**config.mk**
```make
export PLATFORM = ihp-sg13g2
export DESIGN_NAME = mm_run_sequencer_flat
export DESIGN_NICKNAME = d
export VERILOG_FILES = /design/src/rtl/mm_run_sequencer_if.sv /design/src/rtl/mm_run_sequencer.sv /design/src/flat_wrapper.sv
export SDC_FILE = /design/constraint.sdc
export NUM_CORES = 1
export LEC_CHECK = 0
export ABC_AREA = 1
export BUFFER_PORTS_ARGS = -buffer_cell sg13g2_buf_4
export CORE_MARGIN = 20
export CORE_UTILIZATION = 50
export DETAILED_ROUTE_END_ITERATION = 10
export GPL_TIMING_DRIVEN = 0
export PLACE_DENSITY = 0.73
export SETUP_SLACK_MARGIN = 0.5
export SYNTH_ARGS = -nofsm -noshare
export SYNTH_HDL_FRONTEND = slang
export SYNTH_SLANG_ARGS = --single-unit
```
**constraint.sdc**
```tcl
create_clock -name clock_i -period 1.73 [get_ports clock_i]
set_input_delay 0.2595 -clock clock_i [delete_from_list [all_inputs] [get_ports clock_i]]
set_output_delay 0.2595 -clock clock_i [all_outputs]
set_load 0.1 [all_outputs]
```
**src/rtl/mm_run_sequencer_if.sv**
```systemverilog
// Command/status and core start/done bundle for mm_run_sequencer.
// The slave modport is the sequencer side; the master modport is the processor/core side.
interface mm_run_sequencer_if #(
  parameter int RUN_WIDTH   = 16,
  parameter int CYCLE_WIDTH = 32
);
  logic                   cmd_valid_i;
  logic                   cmd_ready_o;
  logic [RUN_WIDTH-1:0]   cmd_runs_i;
  logic                   abort_i;
  logic                   mm_start_o;
  logic                   mm_done_i;
  logic                   busy_o;
  logic                   done_o;
  logic                   error_o;
  logic [RUN_WIDTH-1:0]   runs_done_o;
  logic [CYCLE_WIDTH-1:0] cycles_o;

  modport slave (
    input  cmd_valid_i, cmd_runs_i, abort_i, mm_done_i,
    output cmd_ready_o, mm_start_o, busy_o, done_o, error_o, runs_done_o, cycles_o
  );

  modport master (
    output cmd_valid_i, cmd_runs_i, abort_i, mm_done_i,
    input  cmd_ready_o, mm_start_o, busy_o, done_o, error_o, runs_done_o, cycles_o
  );
endinterface

```
**src/rtl/mm_run_sequencer.sv**
```systemverilog
// Batch sequencer for the Montgomery multiplier: issues one start per completion,
// counts completions and busy cycles, and guards each run with a watchdog.
module mm_run_sequencer #(
  parameter int RUN_WIDTH   = 16,
  parameter int CYCLE_WIDTH = 32,
  parameter int TIMEOUT     = 4096
) (
  input  logic              clock_i,
  input  logic              reset_i,
  mm_run_sequencer_if.slave bus
);

  localparam int WD_W = (TIMEOUT > 1) ? $clog2(TIMEOUT) : 1;
  localparam logic [WD_W-1:0] WD_LAST = WD_W'((TIMEOUT > 0) ? TIMEOUT - 1 : 0);

  typedef enum logic [2:0] {
    S_IDLE, S_START, S_WAIT, S_GAP, S_DONE, S_ERROR
  } state_e;

  state_e                 state_q, state_d;
  logic [RUN_WIDTH-1:0]   remaining_q, remaining_d;
  logic [RUN_WIDTH-1:0]   runs_done_q, runs_done_d;
  logic [CYCLE_WIDTH-1:0] cycles_q, cycles_d;
  logic [WD_W-1:0]        wdog_q, wdog_d;
  logic                   error_q, error_d;
  logic                   busy;

  assign busy = (state_q == S_START) || (state_q == S_WAIT) || (state_q == S_GAP);

  always_ff @(posedge clock_i or negedge reset_i) begin
    if (!reset_i) begin
      state_q     <= S_IDLE;
      remaining_q <= '0;
      runs_done_q <= '0;
      cycles_q    <= '0;
      wdog_q      <= '0;
      error_q     <= 1'b0;
    end else begin
      state_q     <= state_d;
      remaining_q <= remaining_d;
      runs_done_q <= runs_done_d;
      cycles_q    <= cycles_d;
      wdog_q      <= wdog_d;
      error_q     <= error_d;
    end
  end

  always_comb begin
    state_d     = state_q;
    remaining_d = remaining_q;
    runs_done_d = runs_done_q;
    cycles_d    = cycles_q;
    wdog_d      = wdog_q;
    error_d     = error_q;

    if (busy && (cycles_q != '1)) cycles_d = cycles_q + CYCLE_WIDTH'(1);

    case (state_q)
      S_IDLE: begin
        if (bus.cmd_valid_i) begin
          runs_done_d = '0;
          cycles_d    = '0;
          error_d     = 1'b0;
          remaining_d = bus.cmd_runs_i;
          state_d     = (bus.cmd_runs_i == '0) ? S_DONE : S_START;
        end
      end
      S_START: begin
        wdog_d  = '0;
        state_d = bus.abort_i ? S_IDLE : S_WAIT;
      end
      S_WAIT: begin
        // Priority: abort, then completion, then watchdog expiry.
        if (bus.abort_i) begin
          state_d = S_IDLE;
        end else if (bus.mm_done_i) begin
          runs_done_d = runs_done_q + RUN_WIDTH'(1);
          remaining_d = remaining_q - RUN_WIDTH'(1);
          state_d     = (remaining_q == RUN_WIDTH'(1)) ? S_DONE : S_GAP;
        end else begin
          wdog_d = wdog_q + WD_W'(1);
          if ((TIMEOUT != 0) && (wdog_q == WD_LAST)) begin
            state_d = S_ERROR;
            error_d = 1'b1;
          end
        end
      end
      // One quiet cycle so the core sees start only after its done has dropped.
      S_GAP:   state_d = bus.abort_i ? S_IDLE : S_START;
      S_DONE:  state_d = S_IDLE;
      S_ERROR: state_d = S_IDLE;
      default: state_d = S_IDLE;
    endcase
  end

  assign bus.cmd_ready_o = (state_q == S_IDLE);
  assign bus.mm_start_o  = (state_q == S_START);
  assign bus.busy_o      = busy;
  assign bus.done_o      = (state_q == S_DONE);
  assign bus.error_o     = error_q;
  assign bus.runs_done_o = runs_done_q;
  assign bus.cycles_o    = cycles_q;

endmodule

```
**src/flat_wrapper.sv**
```systemverilog
// flat-port wrapper written by rule: the top's interface ports become plain ports
module mm_run_sequencer_flat 
#(
  parameter int RUN_WIDTH   = 16,
  parameter int CYCLE_WIDTH = 32,
  parameter int TIMEOUT     = 4096
)
  (clock_i, reset_i, bus_cmd_valid_i, bus_cmd_runs_i, bus_abort_i, bus_mm_done_i, bus_cmd_ready_o, bus_mm_start_o, bus_busy_o, bus_done_o, bus_error_o, bus_runs_done_o, bus_cycles_o);
  mm_run_sequencer_if #(.RUN_WIDTH(RUN_WIDTH), .CYCLE_WIDTH(CYCLE_WIDTH)) bus_i ();
  input  logic clock_i;
  input  logic reset_i;
  input wire logic [$bits(bus_i.cmd_valid_i)-1:0] bus_cmd_valid_i;
  input wire logic [$bits(bus_i.cmd_runs_i)-1:0] bus_cmd_runs_i;
  input wire logic [$bits(bus_i.abort_i)-1:0] bus_abort_i;
  input wire logic [$bits(bus_i.mm_done_i)-1:0] bus_mm_done_i;
  output wire logic [$bits(bus_i.cmd_ready_o)-1:0] bus_cmd_ready_o;
  output wire logic [$bits(bus_i.mm_start_o)-1:0] bus_mm_start_o;
  output wire logic [$bits(bus_i.busy_o)-1:0] bus_busy_o;
  output wire logic [$bits(bus_i.done_o)-1:0] bus_done_o;
  output wire logic [$bits(bus_i.error_o)-1:0] bus_error_o;
  output wire logic [$bits(bus_i.runs_done_o)-1:0] bus_runs_done_o;
  output wire logic [$bits(bus_i.cycles_o)-1:0] bus_cycles_o;
  assign bus_i.cmd_valid_i = bus_cmd_valid_i;
  assign bus_i.cmd_runs_i = bus_cmd_runs_i;
  assign bus_i.abort_i = bus_abort_i;
  assign bus_i.mm_done_i = bus_mm_done_i;
  assign bus_cmd_ready_o = bus_i.cmd_ready_o;
  assign bus_mm_start_o = bus_i.mm_start_o;
  assign bus_busy_o = bus_i.busy_o;
  assign bus_done_o = bus_i.done_o;
  assign bus_error_o = bus_i.error_o;
  assign bus_runs_done_o = bus_i.runs_done_o;
  assign bus_cycles_o = bus_i.cycles_o;
  mm_run_sequencer #(.RUN_WIDTH(RUN_WIDTH), .CYCLE_WIDTH(CYCLE_WIDTH), .TIMEOUT(TIMEOUT)) u_core (.clock_i(clock_i), .reset_i(reset_i), .bus(bus_i));
endmodule
```
==> results.md, run 1 <==
- Status: complete, but fails checks
- Failing checks: max-fanout violations
- Dominant cells by area after synthesis: dfrbpq_1 52%, nor2_1 6.0%, nand2_1 5.4%
- Area delta synth->final: 51.1%
- GRT overflow: 0
- Most frequent cell after synthesis: dfrbpq_1
- Core area: 0.0143 mm^2
- Routed vias: 4785
- CP top delay family: simple AND/OR/NAND/NOR gates
- CP peak stage delay: roughly 0.19 ns
- Worst vdd ir: between 15 and 20 mV
- Worst Path Required: roughly 1.9 ns
- Tapcell count: 0
- Number of global-route vias before repair: between 4000 and 5000
- Fill count: 523
- Final core utilization: about four fifths
- CTS tree: built
- Worst rel slew slack: roughly 90%
- Pre-CTS WS: -0.122 ns
- Initial Utilization: a little over half
- Initial DRC Count: 406
- Clk sink count: 80
- Pwr dens: 603 mW/mm^2
- Fmax: between 600 and 700 MHz
- Synth top cells by count: 80 x dfrbpq_1, 69 x inv_1, 62 x nor2_1
- Number of vias per cell: ~6
- Worst Path Buf+Inv: 2
- H-tree lvl count: 4
- YS warnings: 1
- Post-cts hold buffer count: 0
- Post-route ant nets: 0
- Residual DRC: 0
- Worst path slowest cell: dfrbpq_2
- IO buf count: 73
- DP Wirelength: around 12 mm
- Root buf cell: buf_4
- Global-route usage over all layers: about a tenth
- Worst setup margin: around 0.19 ns
- Synth Area per Inst: between 15 and 20 um^2
- Post-synthesis sequential area ratio: about 52%
- Pin count of the biggest net entering global routing: 17
- Clock-pin slew on the worst setup and hold paths: roughly 0.040 ns
- Crit path kind: flip-flop to flip-flop
- Crit-path cells: nand2_2 -> nor2_2 -> nand4_1 -> nor3_2 -> nand3_1 -> buf_4 -> nor2_2 -> nand2_2 -> buf_1 -> nor2b_2 -> nor2_1 -> a221oi_1
- Gp weighted congestion: between 0.4 and 0.5
- Share of the synthesized area in the top cell type: a little over half
- Latest clock arrival within the worst-skew pair: 0.33 ns
- Syn Nets: approximately 520
- Antenna Cells: 0
- Max-Cap Viols: 0
- RSZ-0062 raised after global routing: yes
- HP Class: primary input to flip-flop
- Final Max Tran Viols: 0
- Netlist cell types: 33
- Least-Margin Pin Slew: around 0.25 ns
- Die ar.: around 0.026 mm^2
- Pre-antenna DRT Iters: 5
- Clk buf depth: 2
- Ports: 74
- Die span in y: between 150 and 200 um
- Area of the mapped netlist: roughly 0.0075 mm^2
- CTS Buf Count: 17
- Lkg Pwr: a little under 300 nW
- Final Power: roughly 6.9 mW
- Number of synthesized register bits: 80
- Final Critical Period: ~1.5 ns
- Largest area contributor in the netlist: dfrbpq_1
- Final hold vios: 0
- Crit path max fanout: 3
- Setup Skew: just under 0.005 ns
- Count of final setup violators: 0
- Final net count: 810
- Row count: 31
- Initial antenna violation count: 0
- CP endpoint kind: flip-flop
- Synth Instances: between 400 and 500
- CP startpoint kind: flip-flop
- Die Wd: between 150 and 200 um
- Max-fanout violation count: 1
- Final period util: 89.0%
- Critical Path AT: about 1.7 ns
- Prevailing post-synth register cell: dfrbpq_1
- First-pass GRT wire length: 28.8 mm
- Ratio of cells with drive above 1 in the final layout: between 30% and 40%
- DR WL/cell: 25.5 um
- Detailed Route WL: ~20 mm
==> layout by cell type, fill, tap and decap left out, types with 29 or more instances in the layout <==
cell	Yosys	routed
nor2_1	62	45
nand2_1	56	42
buf_1	7	170
dfrbpq_2	0	43
dfrbpq_1	80	37
o21ai_1	32	32
buf_2	1	33
inv_1	69	61
nor2_2	13	30
buf_4	3	77
buf_8	0	29
==> layout make-up <==
cell class | count | area [um^2] | area share, %
buffer | 11 | 142 | 1.24
clock buffer | 30 | 486 | 4.27
inverter | 75 | 463 | 4.07
multi-input combinational | 332 | 3400 | 29.9
sequential | 80 | 4000 | 35.1
timing repair buffer | 272 | 2890 | 25.4
==> cells by family (layout without fill, tap and decap cells) <==
logic type	count (synthesis)	count (layout)	share of synthesized area (%)
compound gates	72	72	9.49
xor+xnor	7	7	1.35
buf+inv	86	388	6.99
flops	80	80	52.1
simple gates	253	253	30.1
==> state kept, by name (all words and copies together) (netlist names) <==
register                count
u_core.bus.runs_done_o     16
u_core.state_q              3
u_core.wdog_q              12
u_core.bus.cycles_o        32
u_core.remaining_q         16
u_core.bus.error_o          1
==> tightest hold or removal path, delay by kind of cell <==
family	cells	cell delay [ns]
AO/OA/AOI/OAI	1	0.05
buffers and inverters	2	0.09
==> worst paths after layout <==
| kind | start | to | slack (ns) | cells after the start |
|---|---|---|---|---|
| min reg2reg | u_core.wdog_q[9] | u_core.wdog_q[9] | 0.29 | 2 |
| max | u_core.bus.cycles_o[14] | u_core.bus.cycles_o[29] | 0.19 | 12 |
| max reg2reg | u_core.bus.cycles_o[14] | u_core.bus.cycles_o[29] | 0.19 | 12 |
| min in group asynchronous | reset_i | u_core.bus.runs_done_o[5] | 0.24 | 2 |
| min | bus_cmd_runs_i[3] | u_core.remaining_q[3] | 0.10 | 3 |
| max in group asynchronous | reset_i | u_core.remaining_q[13] | 0.88 | 4 |
==> routing by layer <==
metal	track usage, %	wire [um]	vias to the layer above
Metal5	0	21	-
Metal4	0.329	1640	6
Metal1	-	-	2308
Metal2	25.7	10800	2183
Metal3	13.7	7900	288
==> through the flow <==
step | std cells | cell area (um^2) | hold slack (ns) | TNS (ns)
after floorplan | 498 | 7670 | 0.265 | -0.0171
after detailed placement | 596 | 8910 | 0.283 | -0.212
after CTS | 746 | 10700 | 0.0909 | 0
after global routing | 800 | 11400 | 0.0904 | 0
final | 800 | 11400 | 0.101 | 0
after global placement | 571 | 8730 | 0.276 | 0
==> repair_timing <==
item | CTS | global route
resized for setup | 74 | 58
pin swaps | 58 | 52
setup buffers | 120 | 54
cloned | 0 | 0
setup endpoints to repair | 80 | 82
==> where the power goes <==
| part | internal [mW] | switching [mW] | total [mW] |
|---|---|---|---|
| Clock | 0.781 | 0.524 | 1.30 |
| Sequential | 2.94 | 0.166 | 3.10 |
| Combinational | 1.03 | 1.43 | 2.45 |
(Power assumes the default switching activity.)
==> inputs of run 2 (changes only) <==
--- a/config.mk
+++ b/config.mk
@@ -12,6 +12,7 @@
 export DETAILED_ROUTE_END_ITERATION = 10
 export GPL_TIMING_DRIVEN = 0
 export PLACE_DENSITY = 0.73
+export RECOVER_POWER = 25
 export SETUP_SLACK_MARGIN = 0.5
 export SYNTH_ARGS = -nofsm -noshare
 export SYNTH_HDL_FRONTEND = slang
==> run 2 against run 1 <==
Cell count is the same. Critical path depth did not move. The flow still finishes with violations (max-fanout violations). Clock skew barely moved. Via count fell by 0.10%. Sequential power about the same. Maximum frequency is 0.10% lower. Setup slack lost 0.0016 ns. Clock-buffer cell count is the same. Critical endpoint unchanged. Highest routed layer unchanged.
==> results.md, run 2 (synthesis results as in run 1) <==
- Net Sw Frac: between 30% and 40%
- Max-Cap Viols: 0
- Global-route usage over all layers: about a tenth
- Clock-pin slew on the worst setup and hold paths: approximately 0.040 ns
- Max reg flops: 32
- Die span in y: around 160 um
- Gp weighted congestion: roughly 0.5
- Least-Margin Pin Slew: about 0.25 ns
- Antenna Cells: 0
- R2r worst-path depth: 12
- Final hold vios: 0
- Pre-antenna DRT Iters: 5
- Crit path from: u_core.bus.cycles_o[14]
- Initial antenna violation count: 0
- Max-fanout violation count: 1
- Die Wd: ~160 um
- Sequential share of power: between 40% and 50%
- Clk buf depth: 2
- Net Sw Power: between 2 and 2.5 mW
- Most common cell after layout, fill and taps aside: buf_1
- Post-cts hold buffer count: 0
- First-pass GRT wire length: 28.8 mm
- Crit path max fanout: 3
- Count of final setup violators: 0
- Clk sink count: 80
- Hold Path Stages: 3
- CTS Buf Count: 17
- WHS: 0.101 ns
- R2R setup slack: 0.19 ns
- Initial Utilization: 52.5%
- CTS tree: built
- Number of vias per cell: about 6
- Pin count of the biggest net entering global routing: 17
- GRT overflow: 0
- CP startpoint kind: flip-flop
- Final net count: approximately 800
- IO buf count: 73
- Lkg Pwr: approximately 300 nW
- Worst vdd ir: 17.4 mV
- HP Class: primary input to flip-flop
- Reg2reg start: u_core.bus.cycles_o[14]
- Status: complete, but fails checks
- Area delta synth->final: 51.0%
- Worst Path Required: ~1.9 ns
- Ports: 74
- Initial DRC Count: roughly 430
- Final non-filler cell total: 800
- Die ar.: roughly 0.026 mm^2
- Detailed Route WL: around 20 mm
- Hold_sp: bus_cmd_runs_i[3]
- Crit path kind: flip-flop to flip-flop
- Critical Path AT: between 1.5 and 2 ns
- Final Critical Period: 1.54 ns
- Final period util: between 80% and 90%
- Failing checks: max-fanout violations
- Final core utilization: 79.3%
- Residual DRC: 0
- Post-Place Cells: 596
- DR WL/cell: ~25 um
- Core area: approximately 0.014 mm^2
- Clock power share: between 10% and 20%
- Latest clock arrival within the worst-skew pair: roughly 0.33 ns
- Fmax: around 650 MHz
- Number of global-route vias before repair: 4332
- Worst rel slew slack: ~90%
- Most frequent cells in the layout: 171 x buf_1, 76 x buf_4, 61 x inv_1
- Ratio of cells with drive above 1 in the final layout: 37.1%
- Final Power: roughly 6.9 mW
- Setup Skew: between 0.004 and 0.005 ns
- Routed vias: between 4000 and 5000
- Cell Int Power: ~4.7 mW
- RSZ-0062 raised after global routing: yes
- Row count: 31
- Post-route ant nets: 0
- Pwr dens: roughly 600 mW/mm^2
- H-tree lvl count: 4
- Gate power share: a little over a third
- Root buf cell: buf_4
- Final Max Tran Viols: 0
- CP endpoint kind: flip-flop
- Tapcell count: 0
- DP Wirelength: between 10 and 15 mm
==> run 2: changes by cell type in the layout (fill, tap and decap cells not counted) <==
cell	previous run	this run
buf_1	170	171
buf_4	77	76
==> run 2: what timing repair did <==
item | 4_1_cts | 5_1_grt
setup buffers | 120 | 54
gates resized for setup | 74 | 58
endpoints found under the setup margin | 80 | 82
pin swaps | 58 | 52
==> run 2: worst paths after layout <==
check | to
setup / recovery | u_core.bus.cycles_o[29]
hold / removal | u_core.remaining_q[3]
setup reg to reg | u_core.bus.cycles_o[29]
hold reg to reg | u_core.wdog_q[9]
max in group asynchronous | u_core.remaining_q[13]
min in group asynchronous | u_core.bus.runs_done_o[5]
==> run 2: layout make-up <==
cell class	instances	area, um^2
Fill cell	524	2970
Buffer	11	142
Inverter	75	463
Multi-Input combinational cell	332	3400
Clock buffer	30	486
Sequential cell	80	4000
Timing Repair Buffer	272	2880
==> run 2: per-stage QoR <==
stage	setup slack (ns)	area, um^2	TNS, ns
final	0.189	11400	0
after global routing	0.0886	11400	0
after CTS	0.344	10700	0
after detailed placement	-0.122	8910	-0.212
after global placement	0.192	8730	0
after floorplan	-0.0171	7670	-0.0171
==> run 2: power groups by stage <==
stage | Sequential [mW] | Clock [mW] | Combinational, mW
2_1_floorplan | 3.34 | 0 | 0.904
5_1_grt | 3.12 | 1.38 | 2.61
4_1_cts | 3.09 | 1.31 | 2.15
3_3_place_gp | 3.12 | 0 | 1.56
3_5_place_dp | 3.12 | 0 | 1.65
6_report | 3.10 | 1.31 | 2.45
==> run 2: worst max-delay path: stages (launching register included) <==
cell and delay, ns:
dfrbpq_2 0.19, nand2_2 0.06, nor2_2 0.10, nand4_1 0.19, nor3_2 0.14, nand3_1 0.12
buf_4 0.11, nor2_2 0.09, nand2_2 0.09, buf_1 0.09, nor2b_2 0.07, nor2_1 0.05
a221oi_1 0.09
==> run 2: metal layers <==
layer	track usage, %	up-vias	wire, um
Metal2	25.7	2186	10800
Metal3	13.7	279	7910
Metal5	0	-	15
Metal1	-	2309	-
Metal4	0.329	6	1670
==> inputs of run 3 (changes only) <==
--- a/config.mk
+++ b/config.mk
@@ -13,7 +13,7 @@
 export GPL_TIMING_DRIVEN = 0
 export PLACE_DENSITY = 0.73
 export RECOVER_POWER = 25
-export SETUP_SLACK_MARGIN = 0.5
+export SETUP_SLACK_MARGIN = 0.2
 export SYNTH_ARGS = -nofsm -noshare
 export SYNTH_HDL_FRONTEND = slang
 export SYNTH_SLANG_ARGS = --single-unit
==> run 3 against run 2 <==
The flow still finishes with violations (max-fanout violations). Cell count decreased by 17%. First-iteration DRC count is 41% lower. Hold slack worse by 0.0050 ns. Highest routed layer is now Metal4.
==> results.md, run 3 (synthesis results as in run 1) <==
- Most frequent cells in the layout: 79 x buf_4, 77 x buf_1, 66 x inv_1
- Ratio of cells with drive above 1 in the final layout: 28.5%
- Routed vias: about 3900
- FF/Latch Area: approximately 0.0040 mm^2
- Ports: 74
- DP Wirelength: approximately 12 mm
- Number of vias per cell: about 5.9
- Post-Place Cells: approximately 600
- Worst Path Required: 1.95 ns
- Gp weighted congestion: 0.506
- DR WL/cell: 24.4 um
- CP endpoint kind: flip-flop
- Row count: 31
- Post-route ant nets: 0
- First-pass GRT wire length: 24.8 mm
- CTS Buf Count: 17
- Post-cts hold buffer count: 0
- Setup tns final: 0 ns
- Number of global-route vias before repair: ~3700
- Final period util: about 90%
- Max-fanout violation count: 1
- Latest clock arrival within the worst-skew pair: 0.34 ns
- Pre-antenna DRT Iters: 4
- Antenna Cells: 0
- R2r worst-path depth: 11
- CP startpoint kind: flip-flop
- Lkg Pwr: around 350 nW
- Most common cell on crit path: nor3_2
- Crit-path cells: nand2_2 -> nor3_2 -> nand4_1 -> nor3_2 -> nand4_1 -> buf_2 -> nor3_2 -> nand3_1 -> nand2_1 -> nand2_1 -> nor2b_1
- Residual DRC: 0
- H-tree lvl count: 4
- Final instance area: a little under 0.01 mm^2
- Hold Path Stages: 3
- Initial DRC Count: 253
- Worst vdd ir: ~8.9 mV
- HP Class: primary input to flip-flop
- CP peak stage delay: about 0.21 ns
- Worst rel slew slack: 90.0%
- Final net count: 676
- Pin count of the biggest net entering global routing: 17
- Setup Skew: between 0.007 and 0.008 ns
- Die span in y: 163 um
- Final non-filler cell total: between 600 and 700
- Final hold vios: 0
- Reg2reg start: u_core.bus.runs_done_o[0]
- Clk sink count: 80
- GRT overflow: 0
- Global-route usage over all layers: 8.29%
- CTS tree: built
- Most common cell after layout, fill and taps aside: buf_4
- Area delta synth->final: 30.2%
- Worst path slowest cell: dfrbpq_2
- Least-Margin Pin Slew: approximately 0.25 ns
- Status: complete, but fails checks
- Failing checks: max-fanout violations
- Count of final setup violators: 0
- Core area: around 0.014 mm^2
- Detailed Route WL: roughly 16 mm
- Crit path max fanout: 4
- Final Critical Period: between 1.5 and 2 ns
- RSZ-0062 raised after global routing: yes
- Clock-pin slew on the worst setup and hold paths: approximately 0.030 ns
- Max reg flops: 32
- Die ar.: between 0.02 and 0.03 mm^2
- R2R setup slack: between 0.2 and 0.25 ns
- Tapcell count: 0
- Crit path kind: flip-flop to flip-flop
- Clk buf depth: 2
- Critical Path AT: roughly 1.8 ns
- Initial Utilization: 52.5%
- Initial antenna violation count: 0
- Final Max Tran Viols: 0
- Max-Cap Viols: 0
- Placed cell area: 0.00883 mm^2
- Area of the multi-input gates: around 0.0032 mm^2
- Hold endpoint: u_core.remaining_q[3]
- Die Wd: approximately 160 um
- Pwr dens: 630 mW/mm^2
- RR Endpoint: u_core.bus.runs_done_o[15]
- Fmax: roughly 650 MHz
- Root buf cell: buf_4
- IO buf count: 73
- Hold_sp: bus_cmd_runs_i[3]
- Fill count: 688
[run 3: changes by cell type in the layout (fill, tap and decap cells not counted), moves of 14 or more]
| cell | before | now |
|---|---|---|
| buf_1 | 171 | 77 |
| dfrbpq_1 | 37 | 52 |
| nor2_2 | 30 | 16 |
| nor2_1 | 45 | 59 |
| dfrbpq_2 | 43 | 28 |
| buf_2 | 33 | 4 |
[run 3: cell type report]
cell class              count  share of cell area [%]
clock buffers              31                    5.04
flip-flops and latches     80                    40.5
multi-input cells         332                    32.3
repair buffers            138                    16.5
plain buffers              11                    1.15
inverters                  75                    4.48
[run 3: metal layers]
| layer | track usage, % | vias to the layer above | wire, um |
|---|---|---|---|
| Metal4 | 0 | 0 | 551 |
| Metal3 | 13.2 | 117 | 7310 |
| Metal5 | 0 | - | 0 |
| Metal1 | - | 2034 | - |
| Metal2 | 20.8 | 1781 | 8430 |
[run 3: how the worst max path moves through the flow]
| stage | from | end | slack [ns] |
|---|---|---|---|
| after floorplan | u_core.state_q[2] | u_core.bus.runs_done_o[9] | -0.02 |
| after CTS | u_core.state_q[2] | u_core.remaining_q[7] | 0.20 |
| after global routing | u_core.bus.runs_done_o[0] | u_core.bus.runs_done_o[15] | 0.08 |
| after detailed placement | u_core.state_q[2] | u_core.remaining_q[7] | -0.21 |
| final | u_core.bus.runs_done_o[0] | u_core.bus.runs_done_o[15] | 0.20 |
| after global placement | u_core.state_q[2] | u_core.remaining_q[7] | 0.18 |
[run 3: metrics by stage]
| step | hold WS [ns] | power, mW | util [%] | worst slack [ns] |
|---|---|---|---|---|
| floorplan | 0.265 | 4.21 | - | -0.0174 |
| global placement | 0.275 | 4.65 | 60.3 | 0.177 |
| detailed placement | 0.282 | 4.74 | 61.6 | -0.215 |
| CTS | 0.0875 | 6.09 | 65.7 | 0.200 |
| global route | 0.0690 | 6.43 | 68.3 | 0.0848 |
| finish | 0.0963 | 6.17 | 68.3 | 0.201 |
[run 3: worst max-delay path, delay by kind of cell, from the launching register on]
kind / cells / cell delay (ns)
buffers and inverters: 1 / 0.13
and+or+nand+nor: 10 / 1.07
DFF: 1 / 0.21
[run 3: power breakdown]
part	total [mW]	switching, mW	internal, mW
combinational	1.77	1.18	0.591
clock	1.30	0.509	0.788
sequential	3.11	0.175	2.93
total	6.17	1.86	4.31
[run 3: repair_timing]
action	4_1_cts	5_1_grt
setup buffers	6	34
pin swaps	3	16
endpoints found under the setup margin	48	47
gates resized for setup	12	21
